$ cat src/rtl/rf_operand_fetch_if.sv
// rtl/rf_operand_fetch_if.sv - decode / register-file / writeback / issue signal bundle
interface rf_operand_fetch_if;
    logic        id_valid;
    logic        id_ready;
    logic [4:0]  id_ra1;
    logic [4:0]  id_ra2;
    logic        id_use1;
    logic        id_use2;
    logic        id_wen;
    logic [4:0]  id_wa;
    logic [4:0]  rf_ra1;
    logic [4:0]  rf_ra2;
    logic [31:0] rf_src1;
    logic [31:0] rf_src2;
    logic        wb_en;
    logic [4:0]  wb_addr;
    logic [31:0] wb_wd;
    logic        flush;
    logic        ex_ready;
    logic        issue_valid;
    logic [31:0] issue_src1;
    logic [31:0] issue_src2;
    logic        issue_wen;
    logic [4:0]  issue_wa;

    modport slave (
        input  id_valid, id_ra1, id_ra2, id_use1, id_use2, id_wen, id_wa,
        input  rf_src1, rf_src2, wb_en, wb_addr, wb_wd, flush, ex_ready,
        output id_ready, rf_ra1, rf_ra2,
        output issue_valid, issue_src1, issue_src2, issue_wen, issue_wa
    );

    modport master (
        output id_valid, id_ra1, id_ra2, id_use1, id_use2, id_wen, id_wa,
        output rf_src1, rf_src2, wb_en, wb_addr, wb_wd, flush, ex_ready,
        input  id_ready, rf_ra1, rf_ra2,
        input  issue_valid, issue_src1, issue_src2, issue_wen, issue_wa
    );
endinterface

$ cat src/rtl/rf_operand_fetch.sv
// rtl/rf_operand_fetch.sv - operand fetch with pending-write scoreboard, WB bypass and one-entry issue slot
module rf_operand_fetch #(
    parameter int MAX_PENDING = 3
) (
    input logic             clk,
    input logic             reset,
    rf_operand_fetch_if.slave bus
);
    localparam int CW = $clog2(MAX_PENDING + 1);
    localparam logic [CW-1:0] MAX_CNT = CW'(MAX_PENDING);
    localparam logic [CW-1:0] ONE     = CW'(1);

    logic [CW-1:0] r_cnt     [32];
    logic [CW-1:0] w_cnt_nxt [32];

    logic        r_issue_valid;
    logic [31:0] r_issue_src1;
    logic [31:0] r_issue_src2;
    logic        r_issue_wen;
    logic [4:0]  r_issue_wa;

    logic        w_eff_wr;
    logic        w_hit1;
    logic        w_hit2;
    logic        w_haz1;
    logic        w_haz2;
    logic        w_full;
    logic        w_ready;
    logic        w_accept;
    logic        w_undo;
    logic [31:0] w_op1;
    logic [31:0] w_op2;
    logic        w_inc;
    logic        w_dwb;
    logic        w_dfl;

    assign w_eff_wr = bus.wb_en && (bus.wb_addr != 5'd0);
    assign w_hit1   = w_eff_wr && (bus.wb_addr == bus.id_ra1);
    assign w_hit2   = w_eff_wr && (bus.wb_addr == bus.id_ra2);

    // A single outstanding write retiring this very cycle is satisfied by the bypass.
    assign w_haz1 = bus.id_use1 && (bus.id_ra1 != 5'd0) && (r_cnt[bus.id_ra1] != '0)
                    && !((r_cnt[bus.id_ra1] == ONE) && w_hit1);
    assign w_haz2 = bus.id_use2 && (bus.id_ra2 != 5'd0) && (r_cnt[bus.id_ra2] != '0)
                    && !((r_cnt[bus.id_ra2] == ONE) && w_hit2);
    assign w_full = bus.id_wen && (bus.id_wa != 5'd0) && (r_cnt[bus.id_wa] == MAX_CNT);

    assign w_ready  = !bus.flush && !w_haz1 && !w_haz2 && !w_full
                      && (!r_issue_valid || bus.ex_ready);
    assign w_accept = bus.id_valid && w_ready;
    assign w_undo   = bus.flush && r_issue_valid && r_issue_wen && (r_issue_wa != 5'd0);

    assign w_op1 = (bus.id_ra1 == 5'd0) ? 32'd0 : (w_hit1 ? bus.wb_wd : bus.rf_src1);
    assign w_op2 = (bus.id_ra2 == 5'd0) ? 32'd0 : (w_hit2 ? bus.wb_wd : bus.rf_src2);

    always_comb begin
        w_inc = 1'b0;
        w_dwb = 1'b0;
        w_dfl = 1'b0;
        w_cnt_nxt[0] = '0;
        for (int j = 1; j < 32; j++) begin
            w_inc = w_accept && bus.id_wen && (bus.id_wa == 5'(j));
            w_dwb = w_eff_wr && (bus.wb_addr == 5'(j));
            w_dfl = w_undo && (r_issue_wa == 5'(j));
            w_cnt_nxt[j] = r_cnt[j];
            if (w_inc) begin
                if (!w_dwb && (r_cnt[j] != MAX_CNT))
                    w_cnt_nxt[j] = r_cnt[j] + ONE;
            end else if (w_dwb && w_dfl) begin
                w_cnt_nxt[j] = (r_cnt[j] > ONE) ? (r_cnt[j] - ONE - ONE) : '0;
            end else if (w_dwb || w_dfl) begin
                w_cnt_nxt[j] = (r_cnt[j] != '0) ? (r_cnt[j] - ONE) : '0;
            end
        end
    end

    always_ff @(posedge clk) begin
        if (reset) begin
            for (int k = 0; k < 32; k++)
                r_cnt[k] <= '0;
        end else begin
            for (int k = 0; k < 32; k++)
                r_cnt[k] <= w_cnt_nxt[k];
        end
    end

    always_ff @(posedge clk) begin
        if (reset) begin
            r_issue_valid <= 1'b0;
            r_issue_src1  <= 32'd0;
            r_issue_src2  <= 32'd0;
            r_issue_wen   <= 1'b0;
            r_issue_wa    <= 5'd0;
        end else if (bus.flush) begin
            r_issue_valid <= 1'b0;
        end else if (w_accept) begin
            r_issue_valid <= 1'b1;
            r_issue_src1  <= w_op1;
            r_issue_src2  <= w_op2;
            r_issue_wen   <= bus.id_wen;
            r_issue_wa    <= bus.id_wa;
        end else if (bus.ex_ready) begin
            r_issue_valid <= 1'b0;
        end
    end

    assign bus.id_ready    = w_ready;
    assign bus.rf_ra1      = bus.id_ra1;
    assign bus.rf_ra2      = bus.id_ra2;
    assign bus.issue_valid = r_issue_valid;
    assign bus.issue_src1  = r_issue_src1;
    assign bus.issue_src2  = r_issue_src2;
    assign bus.issue_wen   = r_issue_wen;
    assign bus.issue_wa    = r_issue_wa;
endmodule

$ cat src/flat_wrapper.sv
// flat-port wrapper written by rule: the top's interface ports become plain ports
module rf_operand_fetch_flat 
#(
    parameter int MAX_PENDING = 3
)
  (clk, reset, bus_id_valid, bus_id_ra1, bus_id_ra2, bus_id_use1, bus_id_use2, bus_id_wen, bus_id_wa, bus_rf_src1, bus_rf_src2, bus_wb_en, bus_wb_addr, bus_wb_wd, bus_flush, bus_ex_ready, bus_id_ready, bus_rf_ra1, bus_rf_ra2, bus_issue_valid, bus_issue_src1, bus_issue_src2, bus_issue_wen, bus_issue_wa);
  rf_operand_fetch_if bus_i ();
  input logic clk;
  input logic reset;
  input wire logic [$bits(bus_i.id_valid)-1:0] bus_id_valid;
  input wire logic [$bits(bus_i.id_ra1)-1:0] bus_id_ra1;
  input wire logic [$bits(bus_i.id_ra2)-1:0] bus_id_ra2;
  input wire logic [$bits(bus_i.id_use1)-1:0] bus_id_use1;
  input wire logic [$bits(bus_i.id_use2)-1:0] bus_id_use2;
  input wire logic [$bits(bus_i.id_wen)-1:0] bus_id_wen;
  input wire logic [$bits(bus_i.id_wa)-1:0] bus_id_wa;
  input wire logic [$bits(bus_i.rf_src1)-1:0] bus_rf_src1;
  input wire logic [$bits(bus_i.rf_src2)-1:0] bus_rf_src2;
  input wire logic [$bits(bus_i.wb_en)-1:0] bus_wb_en;
  input wire logic [$bits(bus_i.wb_addr)-1:0] bus_wb_addr;
  input wire logic [$bits(bus_i.wb_wd)-1:0] bus_wb_wd;
  input wire logic [$bits(bus_i.flush)-1:0] bus_flush;
  input wire logic [$bits(bus_i.ex_ready)-1:0] bus_ex_ready;
  output wire logic [$bits(bus_i.id_ready)-1:0] bus_id_ready;
  output wire logic [$bits(bus_i.rf_ra1)-1:0] bus_rf_ra1;
  output wire logic [$bits(bus_i.rf_ra2)-1:0] bus_rf_ra2;
  output wire logic [$bits(bus_i.issue_valid)-1:0] bus_issue_valid;
  output wire logic [$bits(bus_i.issue_src1)-1:0] bus_issue_src1;
  output wire logic [$bits(bus_i.issue_src2)-1:0] bus_issue_src2;
  output wire logic [$bits(bus_i.issue_wen)-1:0] bus_issue_wen;
  output wire logic [$bits(bus_i.issue_wa)-1:0] bus_issue_wa;
  assign bus_i.id_valid = bus_id_valid;
  assign bus_i.id_ra1 = bus_id_ra1;
  assign bus_i.id_ra2 = bus_id_ra2;
  assign bus_i.id_use1 = bus_id_use1;
  assign bus_i.id_use2 = bus_id_use2;
  assign bus_i.id_wen = bus_id_wen;
  assign bus_i.id_wa = bus_id_wa;
  assign bus_i.rf_src1 = bus_rf_src1;
  assign bus_i.rf_src2 = bus_rf_src2;
  assign bus_i.wb_en = bus_wb_en;
  assign bus_i.wb_addr = bus_wb_addr;
  assign bus_i.wb_wd = bus_wb_wd;
  assign bus_i.flush = bus_flush;
  assign bus_i.ex_ready = bus_ex_ready;
  assign bus_id_ready = bus_i.id_ready;
  assign bus_rf_ra1 = bus_i.rf_ra1;
  assign bus_rf_ra2 = bus_i.rf_ra2;
  assign bus_issue_valid = bus_i.issue_valid;
  assign bus_issue_src1 = bus_i.issue_src1;
  assign bus_issue_src2 = bus_i.issue_src2;
  assign bus_issue_wen = bus_i.issue_wen;
  assign bus_issue_wa = bus_i.issue_wa;
  rf_operand_fetch #(.MAX_PENDING(MAX_PENDING)) u_core (.clk(clk), .reset(reset), .bus(bus_i));
endmodule
$ cat config.mk
export PLATFORM = ihp-sg13g2
export DESIGN_NAME = rf_operand_fetch_flat
export DESIGN_NICKNAME = d
export VERILOG_FILES = /design/src/rtl/rf_operand_fetch_if.sv /design/src/rtl/rf_operand_fetch.sv /design/src/flat_wrapper.sv
export SDC_FILE = /design/constraint.sdc
export NUM_CORES = 1
export LEC_CHECK = 0
export BUFFER_PORTS_ARGS = -buffer_cell sg13g2_buf_2
export CELL_PAD_IN_SITES_DETAIL_PLACEMENT = 0
export CELL_PAD_IN_SITES_GLOBAL_PLACEMENT = 1
export CORE_UTILIZATION = 49
export CTS_CLUSTER_DIAMETER = 50
export DETAILED_ROUTE_END_ITERATION = 7
export MAX_ROUTING_LAYER = Metal4
export PLACE_DENSITY_LB_ADDON = 0.1
export SYNTH_ARGS = -nofsm -noshare
export SYNTH_HDL_FRONTEND = slang
export SYNTH_SLANG_ARGS = --single-unit
$ cat constraint.sdc
create_clock -name clk -period 2.8 [get_ports clk]
set_input_delay 0.56 -clock clk [delete_from_list [all_inputs] [get_ports clk]]
set_output_delay 0.56 -clock clk [all_outputs]
set_load 0.005 [all_outputs]
==> results of run 1 <==
[sequential cells by signal, summed over array words and instances, names as in the netlist]
name	count
u_core.bus.issue_valid	1
u_core.r_cnt	62
u_core.bus.issue_wen	1
u_core.bus.issue_src2	32
u_core.bus.issue_wa	5
u_core.bus.issue_src1	32
[layout make-up]
| cell class | count | share of cell area (%) |
|---|---|---|
| Tie cell | 133 | 3.97 |
| Timing Repair Buffer | 356 | 12.8 |
| Sequential cell | 133 | 26.8 |
| Clock inverter | 5 | 0.112 |
| Clock buffer | 49 | 6.19 |
| Multi-Input combinational cell | 1095 | 49.7 |
| Inverter | 22 | 0.492 |
[cells by family (layout without fill, tap and decap cells)]
family / count (synthesis) / after routing
AND/OR/NAND/NOR: 668 / 668
AO/OA/AOI/OAI: 273 / 273
buffers and inverters: 204 / 432
flip-flops: 133 / 133
multiplexers: 130 / 130
XOR/XNOR: 24 / 24
other: 1 / 133
[tightest hold or removal path, cell delays in order, from the launching register on]
cell and delay (ps):
dfrbpq_1 170, nand2_1 30, a21oi_1 50
[power breakdown]
| part | total (mW) | internal [mW] | switching (mW) |
|---|---|---|---|
| Combinational | 0.559 | 0.257 | 0.302 |
| Sequential | 2.65 | 2.63 | 0.0200 |
| Clock | 2.45 | 1.70 | 0.746 |
[cells in the mapped netlist]
master,instances
a21o_1,17
a21oi_1,124
a221oi_1,4
a22oi_1,12
and2_1,33
and3_1,4
and4_1,2
buf_1,120
buf_16,5
buf_2,13
buf_4,29
buf_8,15
dfrbpq_1,133
inv_1,22
mux2_1,89
mux4_1,41
nand2_1,172
nand2_2,1
nand2b_1,25
nand3_1,109
nand3b_1,9
nand4_1,19
nor2_1,86
nor2b_1,66
nor3_1,71
nor3_2,2
nor4_1,14
nor4_2,10
o21ai_1,116
or2_1,15
or3_1,28
or4_1,2
tiehi,1
xnor2_1,16
xor2_1,8
[routing by layer]
layer	track usage [%]	vias up
Metal4	0.00757	0
Metal5	-	-
Metal2	29.0	5384
Metal3	21.9	313
Metal1	-	5708
[through the flow]
step           cells  TNS [ps]  hold slack [ps]  power, mW
2_1_floorplan   1565         0              281       3.04
3_3_place_gp    1738         0              283       3.22
3_5_place_dp    1739     -66.8              286       3.22
4_1_cts         1793         0              293       5.66
5_1_grt         1793         0              303       5.83
6_report        1793         0              288       5.66
[how the worst max path moves through the flow]
stage                             start                                endpoint  cells after the start
after CTS                 bus_id_ra1[1]                            bus_id_ready                     10
after global placement    bus_id_ra1[1]                            bus_id_ready                     10
after global routing      bus_id_ra1[1]                            bus_id_ready                     10
after detailed placement  bus_id_ra2[0]  u_core.bus.issue_src1[23]$_SDFFE_PP0P_                     15
final                      bus_id_wa[1]                            bus_id_ready                     10
after floorplan           bus_id_ra2[2]                            bus_id_ready                      9
==> run_results.csv, run 1 <==
group,metric,value,unit
global_routing,grt_antenna_before_repair,0,
yosys,yosysSeqAreaShare,31.5,%
setup_path,slowest_stage,"nand3b_1",
setup_path,crit_chain,"buf_2, buf_8, buf_8, mux4_1, o21ai_1, o21ai_1, a22oi_1, nand3b_1, nor3_2, buf_2",
power,vdd_drop_max,12900,uV
setup_path,rr_endpoint,"u_core.bus.issue_src1[23]$_SDFFE_PP0P_",
route,ant_nets,0,
timing,finalCriticalPeriod,2600,ps
setup_path,worstReg2RegStart,"u_core.r_cnt[27][1]$_SDFFE_PP0P_",
route,highest_layer,"Metal4",
yosys,yosys.area.top_type,"dfrbpq_1",
timing,worst_slack,200,ps
power,p_leak,1210,nW
clock_network,cts_buffer_depth,3,
floorplan,die_w,241,um
placement,port_buffers,206,
status,violations,"max-fanout violations",
route,metal3_wirelength,27500,um
setup_path,cp.buffers_inverters,4,
timing,skew,24.6,ps
global_routing,grt.total_usage,17.4,%
yosys,synthMuxAreaShare,15.3,%
hold_path,hp-start,"u_core.bus.issue_src2[8]$_SDFFE_PP0P_",
final_layout,layout_commonest_cell,"buf_2",
final_layout,layout_common_cells,"buf_2, nand2_1, dfrbpq_1, tiehi, buf_1",
final_layout,insertedDiodeCount,0,
timing,rsz0062_at_grt,"false",
timing,hold_viol,0,
route,via_per_inst,6.36,
final_layout,stdcell_area,0.0243,mm^2
yosys,synth-xor-area-share,1.68,%
global_routing,grt_pass1_vias,11325,
setup_path,crit_family,"buffers and inverters",
route,wl_metal4,1790,um
final_layout,seqCellArea,0.00652,mm^2
placement,dp_slack,-30.8,ps
clock_network,tritoncts,"done",
clock_network,cts_setup_buffers,0,
setup_path,r2r_cells,12,
floorplan,start_util,49.5,%
floorplan,die_area,0.0579,mm^2
global_routing,grt_pass1_wl,82900,um
setup_path,path_max_fanout,8,
setup_path,max_stage_delay,240,ps
timing,setup_viol,0,
clock_network,cts_buffers,49,
placement,dp.final_hpwl,45400,um
final_layout,fillers,2348,
timing,max_freq,385,MHz
yosys,synth_area,0.0207,mm^2
timing,tightest_slew,536,ps
final_layout,final_nets,1915,
route,post-route-drc-count,0,
placement,postPlaceCellArea,0.0228,mm^2
clock_network,htree_levels,5,
route,wl_per_cell,31.2,um
setup_path,cp-end-kind,"output pin",
clock_network,cts_root_buf,"buf_8",
route,dr.pass1.iters,5,
global_routing,grt_max_degree,17,
hold_path,whs_endpoint,"u_core.bus.issue_src2[8]$_SDFFE_PP0P_",
yosys,avgSynthCellArea,14.4,um^2
yosys,synth_comb_area_leader,"simple AND/OR/NAND/NOR gates",
floorplan,nWellTaps,0,
floorplan,row_count,54,
setup_path,critical_path_class,"primary input to output pin",
yosys,yosys.area_share.simple,28.8,%
power,power.density,233,mW/mm^2
setup_path,required,2240,ps
route,routed_wl,55900,um
yosys,synth_cell_types,35,
route,wl_metal2,26600,um
hold_path,hold_path_class,"register to register",
status,status,"finished with violations",
clock_network,hold_buffers,0,
route,via_count,11405,
run,maxCapViolCount,0,
clock_network,cts_resized,0,
final_layout,multi_input_area,0.0121,mm^2
global_routing,grt_overflow,0,
timing,drv_slew,0,
yosys,synth-seq-cells,133,
setup_path,start_kind,"primary input",
final_layout,fin_util,58.1,%
yosys,netlist_instances,1433,
yosys,synth_compound_area_share,12.5,%
setup_path,critPathArrivalTime,2040,ps
timing,slew_headroom,78.6,%
yosys,synth_top_area_share,31.5,%
clock_network,clock_sinks,133,
yosys,yosysWarnings,1,
placement,gp_congestion,0.683,
yosys,synth_area_leaders,"dfrbpq_1, mux2_1, mux4_1",
floorplan,core_area,0.0418,mm^2
timing,drv_fanout,1,
clock_network,clk_pin_slew_worst_paths,20,ps
setup_path,reg2reg_setup_slack,580,ps
final_layout,drive_gt1_share,16.2,%
timing,finalCritPeriodShare,92.9,%
final_layout,area_growth,17.4,%
floorplan,ios,207,
route,drt_iter0_drc,686,
clock_network,clock_latency,390,ps
floorplan,die_h,241,um
hold_path,hold_depth,2,
No activity file was read; power rests on OpenSTA's default activity.
==> run 2: changes to the inputs <==
--- a/config.mk
+++ b/config.mk
@@ -5,14 +5,16 @@
 export SDC_FILE = /design/constraint.sdc
 export NUM_CORES = 1
 export LEC_CHECK = 0
+export ABC_AREA = 1
 export BUFFER_PORTS_ARGS = -buffer_cell sg13g2_buf_2
 export CELL_PAD_IN_SITES_DETAIL_PLACEMENT = 0
 export CELL_PAD_IN_SITES_GLOBAL_PLACEMENT = 1
 export CORE_UTILIZATION = 49
+export CTS_BUF_LIST = sg13g2_buf_4
 export CTS_CLUSTER_DIAMETER = 50
 export DETAILED_ROUTE_END_ITERATION = 7
 export MAX_ROUTING_LAYER = Metal4
-export PLACE_DENSITY_LB_ADDON = 0.1
+export PLACE_DENSITY_LB_ADDON = 0.25
 export SYNTH_ARGS = -nofsm -noshare
 export SYNTH_HDL_FRONTEND = slang
 export SYNTH_SLANG_ARGS = --single-unit
==> run_results.csv, run 2 <==
group,metric,value,unit
power,power.density,167,mW/mm^2
power,power.share.clock,27.0,%
final_layout,insertedDiodeCount,0,
route,routed_wl,64200,um
global_routing,grt.total_usage,17.0,%
status,violations,"max-fanout violations",
final_layout,layout_commonest_cell,"nand2_1",
route,dr.pass1.iters,5,
clock_network,htree_levels,5,
yosys,synth_comb_area_leader,"simple AND/OR/NAND/NOR gates",
power,comb_power_share,13.4,%
yosys,synth_cell_types,30,
placement,dp.final_hpwl,53800,um
final_layout,layout_common_cells,"nand2_1, inv_1, buf_2",
status,status,"finished with violations",
power,switchingPower,1.00,mW
timing,rsz0062_at_grt,"false",
route,via_per_inst,5.63,
global_routing,grt_pass1_vias,14611,
yosys,synth_common_cells,"nand2_1, inv_1, nand3_1",
yosys,synthMuxAreaShare,0,%
route,wl_per_cell,24.7,um
clock_network,hold_buffers,0,
yosys,synth-seq-cells,133,
final_layout,final_cells,2597,
route,drt_iter0_drc,910,
floorplan,die_w,261,um
final_layout,fillers,3170,
yosys,netlist_instances,2246,
yosys,synth-xor-area-share,2.38,%
global_routing,grt_max_degree,17,
final_layout,drive_gt1_share,19.1,%
floorplan,ios,207,
clock_network,clock_sinks,133,
timing,slew_headroom,75.1,%
timing,finalCritPeriodShare,90.1,%
clock_network,cts_buffers,49,
global_routing,grt_pass1_wl,97300,um
timing,drv_slew,0,
timing,setup_viol,0,
yosys,synth_area,0.0250,mm^2
timing,fin_tns_setup,0,ps
clock_network,cts_setup_buffers,0,
hold_path,hold_path_class,"register to register",
run,maxCapViolCount,0,
timing,skew,16.2,ps
floorplan,die_h,261,um
power,vdd_drop_max,4300,uV
placement,dp_slack,-115,ps
global_routing,grt_antenna_before_repair,0,
setup_path,start_kind,"primary input",
hold_path,hp-start,"u_core.bus.issue_src2[24]$_SDFFE_PP0P_",
final_layout,top_register,"u_core.r_cnt",
route,ant_nets,0,
placement,gp_congestion,0.762,
route,via_count,14626,
power,pwr-share-seq,59.6,%
clock_network,cts_buffer_depth,3,
yosys,yosysWarnings,1,
timing,worst_slack,278,ps
yosys,synth_area_leaders,"dfrbpq_1, nand2_1, nand3_1",
timing,hold_viol,0,
placement,dp_cells,2543,
yosys,synth_flop_cell,"dfrbpq_1",
setup_path,worstReg2RegStart,"u_core.r_cnt[31][1]$_SDFFE_PP0P_",
yosys,synth.most_common_cell,"nand2_1",
power,switching_share,22.1,%
setup_path,crit_start,"bus_id_wa[1]",
clock_network,clock_latency,400,ps
floorplan,die_area,0.0680,mm^2
yosys,yosys.area.top_type,"dfrbpq_1",
global_routing,grt_overflow,0,
timing,finalCriticalPeriod,2520,ps
floorplan,row_count,59,
placement,postPlaceCellArea,0.0264,mm^2
clock_network,tritoncts,"done",
setup_path,critPathArrivalTime,2810,ps
final_layout,final_nets,2719,
floorplan,core_area,0.0502,mm^2
setup_path,cp-end-kind,"register",
yosys,synth_top_area_share,26.1,%
setup_path,required,3090,ps
timing,tightest_slew,623,ps
power,internal-power,3.54,mW
yosys,yosysSeqAreaShare,26.1,%
setup_path,path_max_fanout,8,
placement,port_buffers,206,
power,p_leak,1520,nW
floorplan,nWellTaps,0,
clock_network,cts_resized,0,
yosys,avgSynthCellArea,11.1,um^2
yosys,yosys.area_share.simple,42.1,%
route,post-route-drc-count,0,
final_layout,area_growth,8.84,%
timing,drv_fanout,1,
floorplan,start_util,49.7,%
setup_path,critical_path_class,"primary input to register",
timing,max_freq,396,MHz
final_layout,stdcell_area,0.0272,mm^2
final_layout,largest_reg_flops,62,
clock_network,clk_pin_slew_worst_paths,50,ps
clock_network,cts_root_buf,"buf_4",
yosys,synth_compound_area_share,12.1,%
[run 2: cell types whose count changed after synthesis, moves of 89 or more]
cell     delta
inv_1     +258
mux2_1     -89
nand2_1   +349
nand2_2   +122
nand3_1    +96
nor2_1    +116
[run 2: layer usage]
layer   global-route usage [%]  up-vias  wire length (um)
Metal3                    20.0      531             29200
Metal1                       -     7578                 -
Metal2                    28.9     6517             30200
Metal4                    1.27        0              4830
Metal5                       -        -                 0
[run 2: kinds of logic (layout without fill, tap and decap cells)]
family                    after synthesis  in the layout
AOI/OAI and AO/OA                     330            330
buffers and inverters                 491            710
and+or+nand+nor                      1250           1250
xor gates and xnor gates               41             41
DFF                                   133            133
other                                   1            133
[run 2: metrics by stage]
step,hold slack [ps],total power [mW],utilization (%)
6_report,294,4.55,54.1
5_1_grt,243,4.74,54.1
4_1_cts,281,4.57,54.1
3_5_place_dp,282,3.34,52.6
3_3_place_gp,276,3.34,52.6
2_1_floorplan,273,3.15,-
[run 2: layout make-up]
type | count | area (um^2) | area share, %
inverters | 298 | 1700 | 6.25
clock buffers | 49 | 711 | 2.62
flip-flops and latches | 133 | 6520 | 24.0
clock inverters | 5 | 27.2 | 0.100
multi-input cells | 1621 | 14100 | 52.0
repair buffers | 358 | 3120 | 11.5
tie cells | 133 | 965 | 3.55
[run 2: critical path, cell delays in order]
cell,delay [ps]
buf_2,140
nor2_2,90
buf_2,140
nand2_1,70
o21ai_1,70
nor2_1,80
nor2_1,50
nor2_2,110
nand2_2,70
nand2_2,40
nand2_2,50
nand2_1,40
nor2b_1,40
nor2_2,50
nand3_1,180
nor3_2,160
buf_8,140
buf_8,80
buf_1,200
buf_1,130
nand3_1,80
nand2_2,80
nand3_1,70
nor2b_2,90
[run 2: power groups by stage]
stage	clock network, mW	logic, mW	registers [mW]
detailed placement	0	0.600	2.74
global route	1.35	0.675	2.71
finish	1.23	0.611	2.71
global placement	0	0.595	2.74
CTS	1.25	0.603	2.71
floorplan	0	0.433	2.72
[run 2: worst paths after layout]
path                                                  to  slack (ps)  depth (start not counted)
setup / recovery        u_core.r_cnt[23][0]$_SDFFE_PP0P_         280                         24
hold / removal    u_core.bus.issue_src2[24]$_SDFFE_PP0P_         290                          2
setup reg to reg        u_core.r_cnt[23][0]$_SDFFE_PP0P_         450                         21
hold reg to reg   u_core.bus.issue_src2[24]$_SDFFE_PP0P_         290                          2
==> run 3: changes to the inputs <==
--- a/config.mk
+++ b/config.mk
@@ -5,11 +5,11 @@
 export SDC_FILE = /design/constraint.sdc
 export NUM_CORES = 1
 export LEC_CHECK = 0
-export ABC_AREA = 1
+export ABC_AREA = 0
 export BUFFER_PORTS_ARGS = -buffer_cell sg13g2_buf_2
 export CELL_PAD_IN_SITES_DETAIL_PLACEMENT = 0
 export CELL_PAD_IN_SITES_GLOBAL_PLACEMENT = 1
-export CORE_UTILIZATION = 49
+export CORE_UTILIZATION = 50
 export CTS_BUF_LIST = sg13g2_buf_4
 export CTS_CLUSTER_DIAMETER = 50
 export DETAILED_ROUTE_END_ITERATION = 7
==> run_results.csv, run 3 (synthesis results as in run 1) <==
group,metric,value,unit
status,status,"finished with violations",
status,violations,"max-fanout violations",
route,drt_iter0_drc,757,
final_layout,fillers,2289,
timing,tightest_slew,522,ps
clock_network,cts_root_buf,"buf_4",
final_layout,largest_reg_flops,62,
timing,hold_viol,0,
clock_network,clk_pin_slew_worst_paths,40,ps
setup_path,path_max_fanout,8,
final_layout,area_growth,14.1,%
hold_path,hp-start,"u_core.bus.issue_src1[17]$_SDFFE_PP0P_",
route,post-route-drc-count,0,
power,power.density,187,mW/mm^2
route,ant_nets,0,
global_routing,grt_antenna_before_repair,0,
setup_path,critical_path_class,"primary input to output pin",
global_routing,grt.total_usage,17.4,%
timing,worst_slack,157,ps
setup_path,required,2240,ps
timing,finalCriticalPeriod,2640,ps
final_layout,fin_util,58.1,%
global_routing,grt_pass1_vias,11306,
floorplan,core_area,0.0407,mm^2
setup_path,crit_family,"simple AND/OR/NAND/NOR gates",
floorplan,die_area,0.0569,mm^2
setup_path,critPathArrivalTime,2080,ps
power,internal-power,3.53,mW
setup_path,reg2reg_setup_slack,590,ps
placement,gp_congestion,0.768,
setup_path,cp-end-kind,"output pin",
setup_path,cp.buffers_inverters,4,
setup_path,rr_endpoint,"u_core.r_cnt[31][0]$_SDFFE_PP0P_",
final_layout,multi_input_area,0.0121,mm^2
global_routing,grt_overflow,0,
setup_path,start_kind,"primary input",
setup_path,worstReg2RegStart,"u_core.r_cnt[24][1]$_SDFFE_PP0P_",
clock_network,clock_sinks,133,
placement,dp_slack,41.7,ps
final_layout,layout_common_cells,"buf_2, nand2_1, dfrbpq_1, tiehi, a21oi_1",
route,via_per_inst,6.43,
power,vdd_drop_max,5080,uV
power,pwr-share-seq,59.9,%
timing,finalCritPeriodShare,94.4,%
route,wl_metal4,2650,um
setup_path,cp_common_cell,"buf_2",
route,via_count,11511,
timing,slew_headroom,79.2,%
timing,fin_tns_setup,0,ps
power,switchingPower,0.881,mW
power,power.share.clock,27.3,%
timing,setup_viol,0,
floorplan,nWellTaps,0,
setup_path,max_stage_delay,300,ps
setup_path,slowest_stage,"nor3_1",
route,dr.pass1.iters,5,
timing,max_freq,378,MHz
floorplan,start_util,50.9,%
final_layout,layout_commonest_cell,"buf_2",
setup_path,r2r_cells,11,
timing,skew,26.6,ps
power,switching_share,20.0,%
clock_network,cts_buffers,49,
final_layout,seqCellArea,0.00652,mm^2
route,wl_metal2,25700,um
hold_path,whs_endpoint,"u_core.bus.issue_src1[17]$_SDFFE_PP0P_",
floorplan,row_count,53,
global_routing,grt_max_degree,17,
hold_path,hold_depth,2,
clock_network,hold_buffers,0,
placement,postPlaceCellArea,0.0229,mm^2
clock_network,htree_levels,5,
global_routing,grt_pass1_wl,82600,um
power,p_leak,1160,nW
clock_network,cts_buffer_depth,3,
clock_network,tritoncts,"done",
setup_path,crit_chain,"buf_2, buf_8, buf_2, nand2b_1, and4_1, nor4_1, a22oi_1, nand3b_1, nor3_1, buf_2",
route,wl_per_cell,30.8,um
final_layout,insertedDiodeCount,0,
clock_network,cts_resized,0,
timing,drv_fanout,1,
route,metal3_wirelength,26800,um
route,routed_wl,55100,um
floorplan,ios,207,
clock_network,clock_latency,410,ps
timing,rsz0062_at_grt,"false",
final_layout,drive_gt1_share,16.4,%
power,finalPower,4.42,mW
placement,dp.final_hpwl,45100,um
final_layout,final_nets,1913,
power,comb_power_share,12.8,%
run,maxCapViolCount,0,
clock_network,cts_setup_buffers,0,
placement,port_buffers,206,
timing,drv_slew,0,
final_layout,top_register,"u_core.r_cnt",
final_layout,stdcell_area,0.0236,mm^2
floorplan,die_w,239,um
hold_path,hold_path_class,"register to register",
floorplan,die_h,239,um
run 3: worst reg2reg max path, stage by stage (launching register included):
cell      delay [ps]
dfrbpq_1         260
mux4_1           220
mux4_1           220
nand2b_1          90
a21o_1           120
and4_1           130
buf_1            140
buf_1            170
nor3_1           270
buf_1            220
a21o_1           140
a21o_1           100
run 3: layer usage:
metal,GRT usage (%),up-vias,share of wire [%]
Metal5,-,-,0
Metal2,29.3,5391,47
Metal1,-,5707,-
Metal4,0.398,0,4.8
Metal3,21.5,413,49
run 3: area by class of cell:
type,instances,area share (%)
tie,133,4.08
clock buffer,49,3.01
sequential,133,27.6
clock inverter,5,0.115
inverter,22,0.507
multi-input combinational,1095,51.1
timing repair buffer,354,13.6
run 3: how the worst max path moves through the flow:
stage	cells after the start	start	end	slack, ps
3_3_place_gp	14	bus_id_ra1[0]	u_core.r_cnt[31][0]$_SDFFE_PP0P_	100
6_report	10	bus_id_wa[1]	bus_id_ready	160
5_1_grt	10	bus_id_ra1[0]	bus_id_ready	90
3_5_place_dp	14	bus_id_ra1[0]	u_core.r_cnt[12][0]$_SDFFE_PP0P_	40
4_1_cts	10	bus_id_wa[1]	bus_id_ready	190
2_1_floorplan	9	bus_id_ra2[2]	bus_id_ready	600
run 3: metrics by stage:
step	hold WS (ps)	std cells
after floorplan	281	1565
after global placement	281	1737
after detailed placement	288	1737
after CTS	290	1791
after global routing	270	1791
final	297	1791
run 3: power by group through the flow:
stage / logic [mW] / registers, mW / clock network [mW]
2_1_floorplan: 0.374 / 2.67 / 0
5_1_grt: 0.611 / 2.64 / 1.32
3_5_place_dp: 0.556 / 2.67 / 0
3_3_place_gp: 0.554 / 2.67 / 0
6_report: 0.566 / 2.64 / 1.21
4_1_cts: 0.559 / 2.64 / 1.21
